**config.mk**
```make
export PLATFORM = asap7
export DESIGN_NAME = cpu_clock_controller
export DESIGN_NICKNAME = d
export VERILOG_FILES = /design/src/rtl/cpu_clk_pkg.sv /design/src/rtl/step_debounce.sv /design/src/rtl/cpu_clock_controller.sv
export SDC_FILE = /design/constraint.sdc
export NUM_CORES = 1
export LEC_CHECK = 0
export BUFFER_PORTS_ARGS = -buffer_cell BUFx2_ASAP7_75t_R
export CORE_UTILIZATION = 58
export CORNER = TC
export CTS_CLUSTER_SIZE = 40
export DETAILED_ROUTE_END_ITERATION = 8
export PLACE_DENSITY = 0.83
export SYNTH_ARGS = -nofsm -noshare
export SYNTH_HDL_FRONTEND = slang
export SYNTH_SLANG_ARGS = --single-unit
```
**constraint.sdc**
```tcl
# times in ps, capacitances in fF
create_clock -name RawClock -period 780 [get_ports RawClock]
set_clock_uncertainty 15 [all_clocks]
set_input_delay 117 -clock RawClock [delete_from_list [all_inputs] [get_ports RawClock]]
set_output_delay 117 -clock RawClock [all_outputs]
set_load 2 [all_outputs]
```
**src/rtl/cpu_clk_pkg.sv**
```systemverilog
// Shared definitions for the pipeline clock run-control sequencer:
// mode encodings, FSM state type, default debounce length, scale helper.
package cpu_clk_pkg;

  localparam logic [1:0] MODE_HALT  = 2'b00;
  localparam logic [1:0] MODE_RUN   = 2'b01;
  localparam logic [1:0] MODE_STEP  = 2'b10;
  localparam logic [1:0] MODE_BURST = 2'b11;

  typedef enum logic [1:0] {
    IDLE_S  = 2'd0,
    RUN_S   = 2'd1,
    BURST_S = 2'd2,
    BREAK_S = 2'd3
  } state_t;

  localparam int DEBOUNCE_CYCLES_DEF = 50000;

  // Prescaler compare limit; a scale of 0 behaves like 1.
  function automatic logic [31:0] scale_limit(
    input logic [31:0] scale
  );
    return (scale == 32'd0) ? 32'd0 : scale - 32'd1;
  endfunction

endpackage

```
**src/rtl/step_debounce.sv**
```systemverilog
// Push-button conditioner: 2-FF synchronizer, stability debounce and
// rising-edge press pulse. Ports: clk, rst, button in; press out (1 cycle).
module step_debounce #(
  parameter int CYCLES = 50000
) (
  input  logic clk,
  input  logic rst,
  input  logic button,
  output logic press
);

  localparam int CW = $clog2(CYCLES + 1);
  localparam logic [CW-1:0] LAST = CW'(CYCLES - 1);

  logic sync1;
  logic sync2;
  logic level;
  logic level_q;
  logic [CW-1:0] cnt;

  always_ff @(posedge clk or posedge rst) begin
    if (rst) begin
      sync1   <= 1'b0;
      sync2   <= 1'b0;
      level   <= 1'b0;
      level_q <= 1'b0;
      cnt     <= '0;
      press   <= 1'b0;
    end else begin
      sync1 <= button;
      sync2 <= sync1;
      // Accept a new level only after CYCLES consecutive
      // cycles of disagreement with the current one.
      if (sync2 == level) begin
        cnt <= '0;
      end else if (cnt == LAST) begin
        level <= sync2;
        cnt   <= '0;
      end else begin
        cnt <= cnt + CW'(1);
      end
      level_q <= level;
      press   <= level & ~level_q;
    end
  end

endmodule

```
**src/rtl/cpu_clock_controller.sv**
```systemverilog
// Run-control sequencer producing the pipeline clock-enable tick.
// Ports: RawClock, reset, ClockScale, Mode, StepButton, BurstCount,
// BreakEnable, BreakAddr, PC in; tick, Running, BreakHit, TickCount out.
module cpu_clock_controller
  import cpu_clk_pkg::*;
#(
  parameter int DEBOUNCE_CYCLES = DEBOUNCE_CYCLES_DEF,
  parameter int BURST_W         = 16
) (
  input  logic               RawClock,
  input  logic               reset,
  input  logic [31:0]        ClockScale,
  input  logic [1:0]         Mode,
  input  logic               StepButton,
  input  logic [BURST_W-1:0] BurstCount,
  input  logic               BreakEnable,
  input  logic [31:0]        BreakAddr,
  input  logic [31:0]        PC,
  output logic               tick,
  output logic               Running,
  output logic               BreakHit,
  output logic [31:0]        TickCount
);

  localparam logic [BURST_W-1:0] ONE = BURST_W'(1);

  state_t state;
  state_t state_n;
  logic [31:0] q;
  logic [31:0] q_n;
  logic [BURST_W-1:0] remaining;
  logic [BURST_W-1:0] rem_n;
  logic armed;
  logic armed_n;
  logic tick_n;
  logic press;
  logic fire;
  logic bp;

  step_debounce #(
    .CYCLES(DEBOUNCE_CYCLES)
  ) u_btn (
    .clk   (RawClock),
    .rst   (reset),
    .button(StepButton),
    .press (press)
  );

  assign fire = (q >= scale_limit(ClockScale));
  assign bp   = BreakEnable && (PC == BreakAddr);

  always_comb begin
    state_n = state;
    q_n     = q;
    rem_n   = remaining;
    armed_n = armed;
    tick_n  = 1'b0;
    unique case (state)
      IDLE_S: begin
        q_n = '0;
        if (Mode != MODE_BURST) armed_n = 1'b0;
        unique case (Mode)
          MODE_RUN: state_n = RUN_S;
          MODE_BURST: begin
            if (!armed) begin
              rem_n   = BurstCount;
              armed_n = 1'b1;
              state_n = BURST_S;
            end
          end
          MODE_STEP: tick_n = press;
          MODE_HALT: ;
        endcase
      end
      RUN_S: begin
        if (Mode != MODE_RUN) begin
          state_n = IDLE_S;
          q_n     = '0;
        end else if (fire) begin
          q_n = '0;
          if (bp) state_n = BREAK_S;
          else    tick_n  = 1'b1;
        end else begin
          q_n = q + 32'd1;
        end
      end
      BURST_S: begin
        if (Mode != MODE_BURST || remaining == '0) begin
          state_n = IDLE_S;
          q_n     = '0;
        end else if (fire) begin
          q_n = '0;
          // Breakpoint wins over the final burst tick.
          if (bp) begin
            state_n = BREAK_S;
          end else begin
            tick_n = 1'b1;
            rem_n  = remaining - ONE;
            if (remaining == ONE) state_n = IDLE_S;
          end
        end else begin
          q_n = q + 32'd1;
        end
      end
      BREAK_S: begin
        q_n = '0;
        if (Mode == MODE_HALT || Mode == MODE_STEP) begin
          state_n = IDLE_S;
        end else if (press) begin
          // Step-over: one tick without the address compare.
          tick_n = 1'b1;
          if (Mode == MODE_RUN) begin
            state_n = RUN_S;
          end else begin
            if (remaining != '0) rem_n = remaining - ONE;
            state_n = (remaining > ONE) ? BURST_S : IDLE_S;
          end
        end
      end
    endcase
  end

  always_ff @(posedge RawClock or posedge reset) begin
    if (reset) begin
      state     <= IDLE_S;
      q         <= '0;
      remaining <= '0;
      armed     <= 1'b0;
      tick      <= 1'b0;
      Running   <= 1'b0;
      BreakHit  <= 1'b0;
      TickCount <= '0;
    end else begin
      state     <= state_n;
      q         <= q_n;
      remaining <= rem_n;
      armed     <= armed_n;
      tick      <= tick_n;
      Running   <= (state_n == RUN_S) || (state_n == BURST_S);
      BreakHit  <= (state_n == BREAK_S);
      TickCount <= TickCount + {31'd0, tick_n};
    end
  end

endmodule

```
After elaboration in Yosys (flattened, before gate mapping) --
Index checks and enable logic that the tools add are counted.
Storage, ports and cells: flip-flop bits (word level) 107, bits of input ports 118, output and inout port bits 35, word-level logic and storage cells 103
Cells by class: $add $sub $neg 5, $lt $le $gt $ge 2, equality and inequality tests 24, mux-type cells 42, bitwise logic cells 3, reduce and logical (&&, ||, !) cells 13
Operator list (number):
- 16-bit two-way mux | 11
- 32-bit two-way mux | 4
- 32-bit one-hot mux with 3 select lines | 1
- 16-bit one-hot mux with 3 select lines | 1
- 32-bit by 1-bit adder with 32-bit output | 1
- 32-bit by 1-bit adder with 32-bit output, second input constant | 1
- 32-bit equality test | 1
- 32-bit >= comparator | 1
- 32-bit zero test | 1
- 32-bit by 1-bit subtractor with 32-bit output, second input constant | 1
- 2-bit two-way mux | 12
- 16-bit by 1-bit adder with 16-bit output, second input constant | 1
- 16-bit by 1-bit equality test with 1-bit output, second input constant | 1
- 16-bit equality test, second input constant | 1
- 16-bit by 1-bit greater-than comparator with 1-bit output, second input constant | 1
- 16-bit zero test | 1
- 2-bit inequality test, second input constant | 8
- 16-bit nonzero test | 1
- 16-bit by 1-bit subtractor with 16-bit output, second input constant | 1
- 2-bit equality test, second input constant | 6
- 1-bit two-way mux | 10
- 10-bit AND reduction | 1
- 2-bit one-hot mux with 4 select lines | 1
- 2-bit by 1-bit equality test with 1-bit output, second input constant | 3
- 12 further kinds | 18

Logic depth before layout (Yosys ltp) --
Gate-level depths: netlist of the first run.
word-level depth 8, depth in mapped cells 17, gate-level depth less buffers 12

Cells and area by module --
A second synthesis of the first run with hierarchy kept.
Unflattened totals: cells, all modules 865, area, all modules 116.771 µm²
Modules (own cells, without submodules):
- cpu_clock_controller | instances 1, cells each 775, area an instance 102.308 µm², sequential area each 32.601 µm²
- step_debounce | instances 1, cells each 90, area an instance 14.463 µm², sequential area each 7.961 µm²

Worst setup path after synthesis of the first run --
Ideal clock, no wire load.
path type in2reg, start point in ClockScale[8], end point reg TickCount[16], library setup time 18.9 ps, arrival 657.4 ps, required time 746.1 ps, slack 88.7 ps, stages on the path 16, buffers on the path 4, cell sequence BUFx2 OR5x1 OR3x1 BUFx2 OR3x1 BUFx2 OA211x2 AO21x1 OR4x1 OR4x1 AO21x1 AND2x2 OA21x2 BUFx2 OR5x1 XNOR2x2
On the way: word-level cells in the longest chain between the ends 7, elaborated cells on any way between the ends 9, classes of those cells add/sub: 2; order compare: 1; mux: 5; reduce/logical: 1
Ends and longest elaborated chain:
- from (decl) | line cpu_clock_controller.sv:12 | input logic [31:0] ClockScale,
- 32-bit by 1-bit subtractor with 32-bit output / 32-bit zero test (equally long branches) | line cpu_clk_pkg.sv:23 | return (scale == 32'd0) ? 32'd0 : scale - 32'd1;
- 32-bit two-way mux (*) | line cpu_clk_pkg.sv:23
- 32-bit >= comparator (*) | line cpu_clock_controller.sv:49 | assign fire = (q >= scale_limit(ClockScale));
- 1-bit two-way mux (*) | line cpu_clock_controller.sv:91 | end else if (fire) begin
- 1-bit two-way mux (on tied branches) | line cpu_clock_controller.sv:88, cpu_clock_controller.sv:76
- 1-bit one-hot mux with 4 select lines (*) | line cpu_clock_controller.sv:58 | unique case (state)
- 32-bit by 1-bit adder with 32-bit output (*) | line cpu_clock_controller.sv:141 | TickCount <= TickCount + {31'd0, tick_n};
- to (signal assigned) | line cpu_clock_controller.sv:141
- to (decl) | line cpu_clock_controller.sv:22 | output logic [31:0] TickCount
Every way passes the cells marked *; elsewhere a longest branch is shown, timed or not. A chain may end at the register's enable or synchronous reset.

Worst setup path after layout of the first run --
start point reg q[0], end point reg q[31]
On the way: word-level cells in the longest chain between the ends 4, elaborated cells on any way between the ends 6, classes of those cells add/sub: 1; order compare: 1; mux: 4
Ends and longest elaborated chain:
- from (decl) | line cpu_clock_controller.sv:29 | logic [31:0] q;
- from (signal assigned) | line cpu_clock_controller.sv:135 | q <= q_n;
- 32-bit by 1-bit adder with 32-bit output / 32-bit >= comparator (equally long branches) | line cpu_clock_controller.sv:84, cpu_clock_controller.sv:102, cpu_clock_controller.sv:49
- 32-bit two-way mux (*) | line cpu_clock_controller.sv:79, cpu_clock_controller.sv:91
- 32-bit two-way mux (on tied branches) | line cpu_clock_controller.sv:76, cpu_clock_controller.sv:88
- 32-bit one-hot mux with 3 select lines (*) | line cpu_clock_controller.sv:58
- named net q_n[31] | line cpu_clock_controller.sv:30 | logic [31:0] q_n;
The timed path passes the listed nets; every way through them passes the cells marked *.

==> results of run 1 <==
synthesized netlist by cell type, drive strengths merged:
cell         n  area share [%]
NOR2        14             1.0
AND4        12             1.0
AOI211       1            0.15
AO32         6            0.59
NAND3        3            0.41
AOI22        2            0.25
OAI21       32             3.2
OA33         3            0.37
XOR2        24             3.3
AO22        21             2.3
INV        105             3.9
AOI21       13             1.3
AO31         2            0.39
AO221        8            0.99
AND3        61             4.5
AO222        1            0.15
AO211        2            0.39
AND2        37             2.7
MAJ          5            0.56
NOR3        13             1.8
BUF         44             2.7
OA211        6            0.59
OA21        23             2.0
OR5         21             2.1
OA31        13             2.4
XNOR2       47             6.4
OR2         33             2.4
AO21        33             2.4
OAI22       10             1.2
AND5         3            0.30
OA22         2            0.25
AOI221       2            0.35
NAND2       49             3.6
TIEHI        1           0.037
OR4         53             4.6
OR3         68             5.0
DFFASRHQN  107              34
layer usage:
layer	part of all wire (%)	wire, microns	GRT usage, %	up-vias
M1	-	-	-	3491
M2	36	820	23.9	4853
M3	48	1070	20.3	586
M4	10	224	2.69	126
M5	6.0	135	3.55	0
M6	0	0	0	0
M7	0	0	0	-
worst paths after layout:
check                      depth (start not counted)  slack [ps]                      end             startpoint
max reg2reg                                       12         101          q[31]$_DFF_PP0_         q[0]$_DFF_PP0_
min reg2reg                                        1          31    u_btn.sync2$_DFF_PP0_  u_btn.sync1$_DFF_PP0_
min                                                1          30    u_btn.sync1$_DFF_PP0_             StepButton
max in group asynchronous                          3         524   TickCount[4]$_DFF_PP0_                  reset
max                                               12         101          q[31]$_DFF_PP0_         q[0]$_DFF_PP0_
min in group asynchronous                          2          61  TickCount[16]$_DFF_PP0_                  reset
area by class of cell:
class / count / area [sq um]
fillers: 1097 / 62.6
tie cells: 107 / 4.68
repair buffers: 162 / 12.0
multi-input cells: 623 / 69.8
inverters: 105 / 4.62
clock buffers: 11 / 1.30
clock inverters: 5 / 0.831
flip-flops and latches: 107 / 40.6
well taps: 104 / 3.03
registers in the layout, summed over array words and instances (netlist names):
register and count:
tick 1, q 32, Running 1, TickCount 32, u_btn.level_q 1, remaining 16, armed 1, u_btn.press 1
BreakHit 1, state 2, u_btn.cnt 16, u_btn.sync2 1, u_btn.level 1, u_btn.sync1 1
critical path: cells and delay by family, from the launching register on:
family          cells  cell delay [ps]
flops               1               94
simple gates       11              534
compound gates      1               13
through the flow:
| step | cell area (sq um) | cells | hold slack (ps) |
|---|---|---|---|
| after floorplan | 123 | 986 | 31.6 |
| after global placement | 135 | 1208 | 32.6 |
| after detailed placement | 135 | 1208 | 32.7 |
| after CTS | 137 | 1224 | 28.0 |
| after global routing | 137 | 1224 | 25.1 |
| final | 137 | 1224 | 30.3 |
power by group:
part           switching [W]  total [W]  internal (W)
combinational      0.0000473  0.0000925     0.0000450
sequential         0.0000151   0.000136      0.000121
clock              0.0000599  0.0000956     0.0000357
cells by family after synthesis:
logic type,Yosys count
XOR/XNOR,71
buffers and inverters,149
AND/OR/NAND/NOR,367
adder cells (fa/ha/maj),5
flip-flops,107
other,1
AO/OA/AOI/OAI,180
==> flow_summary.yaml, run 1 <==
layout:
  layout_commonest_cell: "BUFx2"
  mostFrequentLayoutCells: "BUFx2 (152), DFFASRHQNx1 (107), TIEHIx1 (107)"
  final_util_pct: 68.6
  antennaDiodeCount: 0
  drive_above_1_share_pct: 33.7
  area_growth_pct: 15.8
  fin_nets: 1233
placement:
  place.port_buffers: 152
  gp_congestion: 0.563
  post-place-ws_ps: 51.1
  dp_hpwl_microns: 1780
timing:
  fin_crit_ps: 679
  setup_viol_count_final: 0
  finalMaxSlewViolations: 0
  slew_headroom_pct: 37.9
  fmax_mhz: 1470
  rsz0062_at_grt: "false"
  hold_viol: 0
  fin_ws_ps: 101
  tns_ps: 0
  tightest_slew_ps: 199
  fin_crit_sh_pct: 87.0
logic_synthesis:
  synthAdderAreaFrac_pct: 0.555
  synth_compound_area_share_pct: 19.3
  ys_seq_area_share_pct: 34.3
  synth_cells: 880
  ys_warn_count: 1
  yosys.area_share.simple_pct: 29.5
  synth_xor_area_share_pct: 9.63
  synth_comb_area_leader: "simple AND/OR/NAND/NOR gates"
  ys_ff_latch: 107
  syn_area_per_cell_sq_um: 0.134
  synth_area_sq_um: 118
  ys_types: 38
worst_setup_path:
  crit_fanout: 7
  critPathKind: "reg2reg"
  cpPeakStageDelay_ps: 94
  path_cells: "OR5x1 -> OR3x1 -> OR3x1 -> OR3x1 -> OR3x1 -> OR3x1 -> OR5x1 -> OR5x1 -> OR4x1 -> OR2x2 -> OR3x1 -> AOI21x1"
  crit_top_cell: "OR3x1"
  critPathSlowestCell: "DFFASRHQNx1"
  cp-start-kind: "flop"
  crit_arrival_ps: 714
  required_ps: 815
  critPathCaptureType: "flop"
clock_network:
  cts_hold_buf: 0
  clk_pin_slew_ps: 33
  numCtsBuffers: 9
  cts_setup_buffers: 0
  cts_tree: "done"
  cts_htree_levels: 3
  cts_sinks: 107
  cts_resized: 0
  cts_buffer_depth: 2
  root_buffer: "BUFx4"
  clock_latency_ps: 69
floorplanning:
  die_w_microns: 16.3
  initial_utilization_pct: 59.3
  io_pins: 153
  die_h_microns: 16.3
  dieArea_sq_um: 265
  num_rows: 52
  coreArea_sq_um: 199
detailed_routing:
  vias: 9056
  wl_per_cell_microns: 1.84
  drt-initial-drc-count: 228
  via_per_inst: 7.40
  dr.pass1.iters: 3
  detail-route-antenna-nets: 0
  drc: 0
  routed_wl_microns: 2250
power:
  cellPowerDensity_nw_per_um2: 2370
  power_w: 0.000325
  ir_drop_mv: 1.34
  leakagePower_nw: 98.7
grt:
  grtUsageTotal_pct: 10.3
  grt_max_degree: 59
  grt_pass1_wl_microns: 3720
  overflow: 0
  grt_pass1_vias: 8368
status:
  status: "completed"
hold_path:
  hp-class: "in2reg"
run:
  drv_cap: 0
Note: power is estimated with default switching activity, not from simulation.
==> run 2, diff against run 1 <==
--- a/config.mk
+++ b/config.mk
@@ -10,7 +10,7 @@
 export CORNER = TC
 export CTS_CLUSTER_SIZE = 40
 export DETAILED_ROUTE_END_ITERATION = 8
-export PLACE_DENSITY = 0.83
+export PLACE_DENSITY_LB_ADDON = 0.25
 export SYNTH_ARGS = -nofsm -noshare
 export SYNTH_HDL_FRONTEND = slang
 export SYNTH_SLANG_ARGS = --single-unit
==> constraint.sdc (replaced) <==
# times in ps, capacitances in fF
create_clock -name RawClock -period 770 [get_ports RawClock]
set_clock_uncertainty 15 [all_clocks]
set_input_delay 115.5 -clock RawClock [delete_from_list [all_inputs] [get_ports RawClock]]
set_output_delay 115.5 -clock RawClock [all_outputs]
set_load 2 [all_outputs]
==> flow_summary.yaml, run 2 (synthesis gave the netlist of run 1 again) <==
grt:
  overflow: 0
  grt_max_degree: 57
  grtUsageTotal_pct: 10.4
  grt_pass1_vias: 8424
  grt_pass1_wl_microns: 3730
floorplanning:
  initial_utilization_pct: 59.3
  num_rows: 52
  io_pins: 153
  die_h_microns: 16.3
  coreArea_sq_um: 199
  die_w_microns: 16.3
  dieArea_sq_um: 265
layout:
  top_regs: "TickCount (32), q (32)"
  regArea_sq_um: 40.6
  area_growth_pct: 15.8
  fin_nets: 1232
  nFillCells: 1116
  antennaDiodeCount: 0
  fin_cells: 1223
  layout_commonest_cell: "BUFx2"
  mostFrequentLayoutCells: "BUFx2 (152), DFFASRHQNx1 (107), TIEHIx1 (107)"
  multi_input_area_sq_um: 69.8
  drive_above_1_share_pct: 33.6
timing:
  tightest_slew_ps: 176
  finalMaxSlewViolations: 0
  slew_headroom_pct: 45.0
  fin_crit_ps: 688
  hold_ws_ps: 30.9
  hold_viol: 0
  rsz0062_at_grt: "false"
  fin_ws_ps: 81.7
  fin_crit_sh_pct: 89.4
  setup_viol_count_final: 0
  fmax_mhz: 1450
  tns_ps: 0
power:
  leakagePower_nw: 98.1
  cellPowerDensity_nw_per_um2: 2370
  power_w: 0.000324
  ir_drop_mv: 1.50
clock_network:
  cts_buffer_depth: 2
  cts_tree: "done"
  cts_sinks: 107
  cts_htree_levels: 3
  root_buffer: "BUFx4"
  numCtsBuffers: 9
  cts_hold_buf: 0
  clock_latency_ps: 70
  cts_resized: 0
  clk_pin_slew_ps: 34
  cts_setup_buffers: 0
worst_setup_path:
  rr_worst_depth: 12
  r2r_slack_ps: 82
  reg2reg_to: "q[31]$_DFF_PP0_"
  critPathCaptureType: "flop"
  timing.rr.start: "q[0]$_DFF_PP0_"
  crit_fanout: 7
  crit_arrival_ps: 723
  critPathKind: "reg2reg"
  required_ps: 805
  cp-start-kind: "flop"
hold_path:
  min_from: "StepButton"
  holdPathEnd: "u_btn.sync1$_DFF_PP0_"
  hold_depth: 1
  hp-class: "in2reg"
detailed_routing:
  via_per_inst: 7.30
  drc: 0
  dr.pass1.iters: 4
  wl_per_cell_microns: 1.84
  vias: 8926
  drt-initial-drc-count: 255
  detail-route-antenna-nets: 0
  routed_wl_microns: 2260
status:
  status: "completed"
placement:
  gp_congestion: 0.557
  dp_hpwl_microns: 1790
  place.port_buffers: 152
  dp_cells: 1207
  post-place-ws_ps: 33.0
run:
  drv_cap: 0
-- run 2: cell count changes in the layout (fill, tap and decap cells not counted), sizes merged --
cell	previous run	this run
CKINVDC	1	3
INV	109	108
BUF	173	171
-- run 2: layout make-up --
| class | count | share of cell area [%] |
|---|---|---|
| tie | 107 | 3.42 |
| clock buffer | 10 | 0.799 |
| multi-input combinational | 623 | 51.0 |
| inverter | 105 | 3.38 |
| sequential | 107 | 29.6 |
| clock inverter | 6 | 0.927 |
| tap | 104 | 2.22 |
| timing repair buffer | 161 | 8.67 |
-- run 2: layer usage --
layer,wire length (microns),GRT usage (%),vias to the layer above
M7,0,0,-
M6,0,0,0
M5,153,4.25,0
M4,174,2.44,126
M3,1090,19.9,472
M2,837,24.4,4839
M1,-,-,3489
-- run 2: metrics by stage --
step                area [sq um]  utilization [%]
global route                 137             68.7
global placement             135             67.5
floorplan                    123                -
detailed placement           135             67.5
finish                       137             68.7
CTS                          137             68.7
-- run 2: worst max-delay path, stage by stage (launching register included) --
cell	delay, ps
DFFASRHQNx1	94
OR5x1	64
OR3x1	44
OR3x1	43
OR3x1	42
OR3x1	42
OR3x1	46
OR5x1	65
OR5x1	71
OR4x1	53
OR2x2	34
OR3x1	36
AOI21x1	14
-- run 2: how the worst max path moves through the flow --
stage / from / endpoint / slack [ps] / depth (start not counted)
2_1_floorplan: ClockScale[8] / TickCount[16]$_DFF_PP0_ / 80 / 16
3_3_place_gp: ClockScale[8] / TickCount[16]$_DFF_PP0_ / 41 / 13
3_5_place_dp: ClockScale[8] / TickCount[16]$_DFF_PP0_ / 33 / 13
4_1_cts: q[0]$_DFF_PP0_ / q[31]$_DFF_PP0_ / 86 / 12
5_1_grt: q[0]$_DFF_PP0_ / q[31]$_DFF_PP0_ / 65 / 12
6_report: q[0]$_DFF_PP0_ / q[31]$_DFF_PP0_ / 82 / 12
-- run 2: where the power goes --
| group | internal, W | switching, W |
|---|---|---|
| clock | 0.0000314 | 0.0000610 |
| combinational | 0.0000455 | 0.0000479 |
| sequential | 0.000123 | 0.0000155 |
| total | 0.000200 | 0.000124 |
==> run 3, diff against run 2 <==
--- a/config.mk
+++ b/config.mk
@@ -5,8 +5,9 @@
 export SDC_FILE = /design/constraint.sdc
 export NUM_CORES = 1
 export LEC_CHECK = 0
+export ABC_AREA = 1
 export BUFFER_PORTS_ARGS = -buffer_cell BUFx2_ASAP7_75t_R
-export CORE_UTILIZATION = 58
+export CORE_UTILIZATION = 59
 export CORNER = TC
 export CTS_CLUSTER_SIZE = 40
 export DETAILED_ROUTE_END_ITERATION = 8
==> flow_summary.yaml, run 3 <==
layout:
  final_util_pct: 69.3
  regArea_sq_um: 40.6
  fin_nets: 1417
  drive_above_1_share_pct: 27.1
  area_growth_pct: 15.6
  top_regs: "TickCount (32), q (32)"
  layout_commonest_cell: "INVx1"
  nFillCells: 1221
  mostFrequentLayoutCells: "INVx1 (179), BUFx2 (153), NOR2x1 (133)"
  multi_input_area_sq_um: 78.3
  fin_cells: 1412
  antennaDiodeCount: 0
clock_network:
  cts_sinks: 107
  cts_hold_buf: 0
  root_buffer: "BUFx4"
  cts_htree_levels: 3
  clk_pin_slew_ps: 33
  cts_tree: "done"
  clock_latency_ps: 71
  numCtsBuffers: 9
  cts_setup_buffers: 0
  cts_buffer_depth: 2
  cts_resized: 0
worst_setup_path:
  critPathKind: "in2reg"
  path_cells: "BUFx2 -> NOR2x1 -> NAND2x1 -> NOR2x2 -> NAND2x2 -> NOR2x2 -> INVx4 -> OAI21x1 -> XOR2x2 -> AOI21x1 -> NAND2x1 -> INVx1 -> NAND3x2 -> NOR2x2 -> OAI21x1 -> AOI21x1 -> NAND3x2 -> NOR3x1 -> XOR2x2"
  crit_top_cell: "NOR2x2"
  cp-start-kind: "input port"
  required_ps: 808
  crit_arrival_ps: 664
  critPathCaptureType: "flop"
  crit_fanout: 21
  timing.rr.start: "q[0]$_DFF_PP0_"
  critPathSlowestCell: "NAND3x2"
  cpPeakStageDelay_ps: 55
  crit_start: "ClockScale[13]"
floorplanning:
  coreArea_sq_um: 214
  die_h_microns: 16.8
  initial_utilization_pct: 60.0
  io_pins: 153
  num_rows: 54
  die_w_microns: 16.8
  dieArea_sq_um: 281
timing:
  finalMaxSlewViolations: 0
  slew_headroom_pct: 38.6
  fmax_mhz: 1600
  fin_crit_sh_pct: 81.3
  setup_viol_count_final: 0
  tightest_slew_ps: 196
  tns_ps: 0
  hold_ws_ps: 27.1
  fin_crit_ps: 626
  rsz0062_at_grt: "false"
  hold_viol: 0
detailed_routing:
  route.m4.wl_microns: 248
  dr.pass1.iters: 4
  wirelength_m2_microns: 917
  drc: 0
  vias: 9452
  detail-route-antenna-nets: 0
  dr_wl_m3_microns: 1220
  routed_wl_microns: 2470
  wl_per_cell_microns: 1.75
  via_per_inst: 6.69
  drt-initial-drc-count: 189
logic_synthesis:
  ys_ff_latch: 107
  ys.flop_type: "DFFASRHQNx1"
  synth.most_common_cell: "INVx1"
  netlist_top_cells_area: "DFFASRHQNx1 (32%), NOR2x1 (9.1%), NAND2x1 (7.5%), XOR2x2 (7.1%), INVx1 (6.1%)"
  yosysTopAreaCell: "DFFASRHQNx1"
  async_reset_ff_share_pct: 100
  syn_area_per_cell_sq_um: 0.124
  ys_warn_count: 1
  ys_types: 40
  ys_seq_area_share_pct: 31.6
  synthTopCellsByCount: "INVx1 (180), NOR2x1 (133), NAND2x1 (110)"
  synth_top_area_share_pct: 31.6
  synth_cells: 1038
  synth_area_sq_um: 128
status:
  status: "completed"
hold_path:
  hp-class: "in2reg"
  min_from: "StepButton"
power:
  leakagePower_nw: 106
  cellPowerDensity_nw_per_um2: 2450
  ir_drop_mv: 1.53
grt:
  grt_max_degree: 57
  grtUsageTotal_pct: 10.8
  grt_pass1_vias: 8893
  grt_pass1_wl_microns: 4020
  overflow: 0
run:
  drv_cap: 0
placement:
  dp_cells: 1396
  gp_congestion: 0.611
  place.port_buffers: 152
  dp_hpwl_microns: 2020
==> run 3: per-stage QoR <==
step / area (sq um) / power, W / setup slack [ps]
finish: 148 / 0.000363 / 144
global route: 148 / 0.000377 / 130
CTS: 148 / 0.000364 / 152
detailed placement: 146 / 0.000276 / 79.8
global placement: 146 / 0.000274 / 84.2
floorplan: 133 / 0.000252 / 147
==> run 3: worst max-delay path: cells and delay by family <==
family | cells | cell delay, ps
and+or+nand+nor | 10 | 263
buffers and inverters | 3 | 72
xor gates and xnor gates | 2 | 79
AOI/OAI and AO/OA | 4 | 113
==> run 3: layer usage <==
layer,up-vias,global-route usage (%),part of all wire (%)
M7,-,0,0
M6,0,0,0
M5,0,2.69,3.2
M4,84,3.49,10
M3,517,22.0,49
M2,5108,24.4,37
M1,3743,-,-
==> run 3: final timing paths <==
kind | slack [ps] | depth (start not counted) | to
max | 144 | 19 | TickCount[30]$_DFF_PP0_
min | 27 | 1 | u_btn.sync1$_DFF_PP0_
max reg2reg | 188 | 20 | q[23]$_DFF_PP0_
min reg2reg | 30 | 1 | u_btn.sync2$_DFF_PP0_
max in group asynchronous | 532 | 3 | q[3]$_DFF_PP0_
min in group asynchronous | 57 | 2 | TickCount[9]$_DFF_PP0_
==> run 3: logic make-up after synthesis <==
family | share of synthesized area (%)
DFF | 31.6
AOI/OAI and AO/OA | 17.2
and+or+nand+nor | 34.6
xor gates and xnor gates | 9.04
adders and majority gates | 0.102
other | 0.0341
buffers and inverters | 7.37
==> run 3: cell type report <==
| type | count | share of cell area (%) |
|---|---|---|
| clock buffers | 11 | 0.786 |
| clock inverters | 5 | 0.609 |
| inverters | 184 | 5.50 |
| multi-input cells | 734 | 52.8 |
| flip-flops and latches | 107 | 27.3 |
| well taps | 108 | 2.12 |
| tie cells | 107 | 3.15 |
| repair buffers | 156 | 7.70 |
==> run 3: power by group <==
| group | leakage, nW | total (W) | internal, W | switching (W) |
|---|---|---|---|---|
| registers | 16.4 | 0.000148 | 0.000127 | 0.0000211 |
| logic | 87.5 | 0.000125 | 0.0000637 | 0.0000610 |
| clock network | 2.04 | 0.0000904 | 0.0000312 | 0.0000592 |
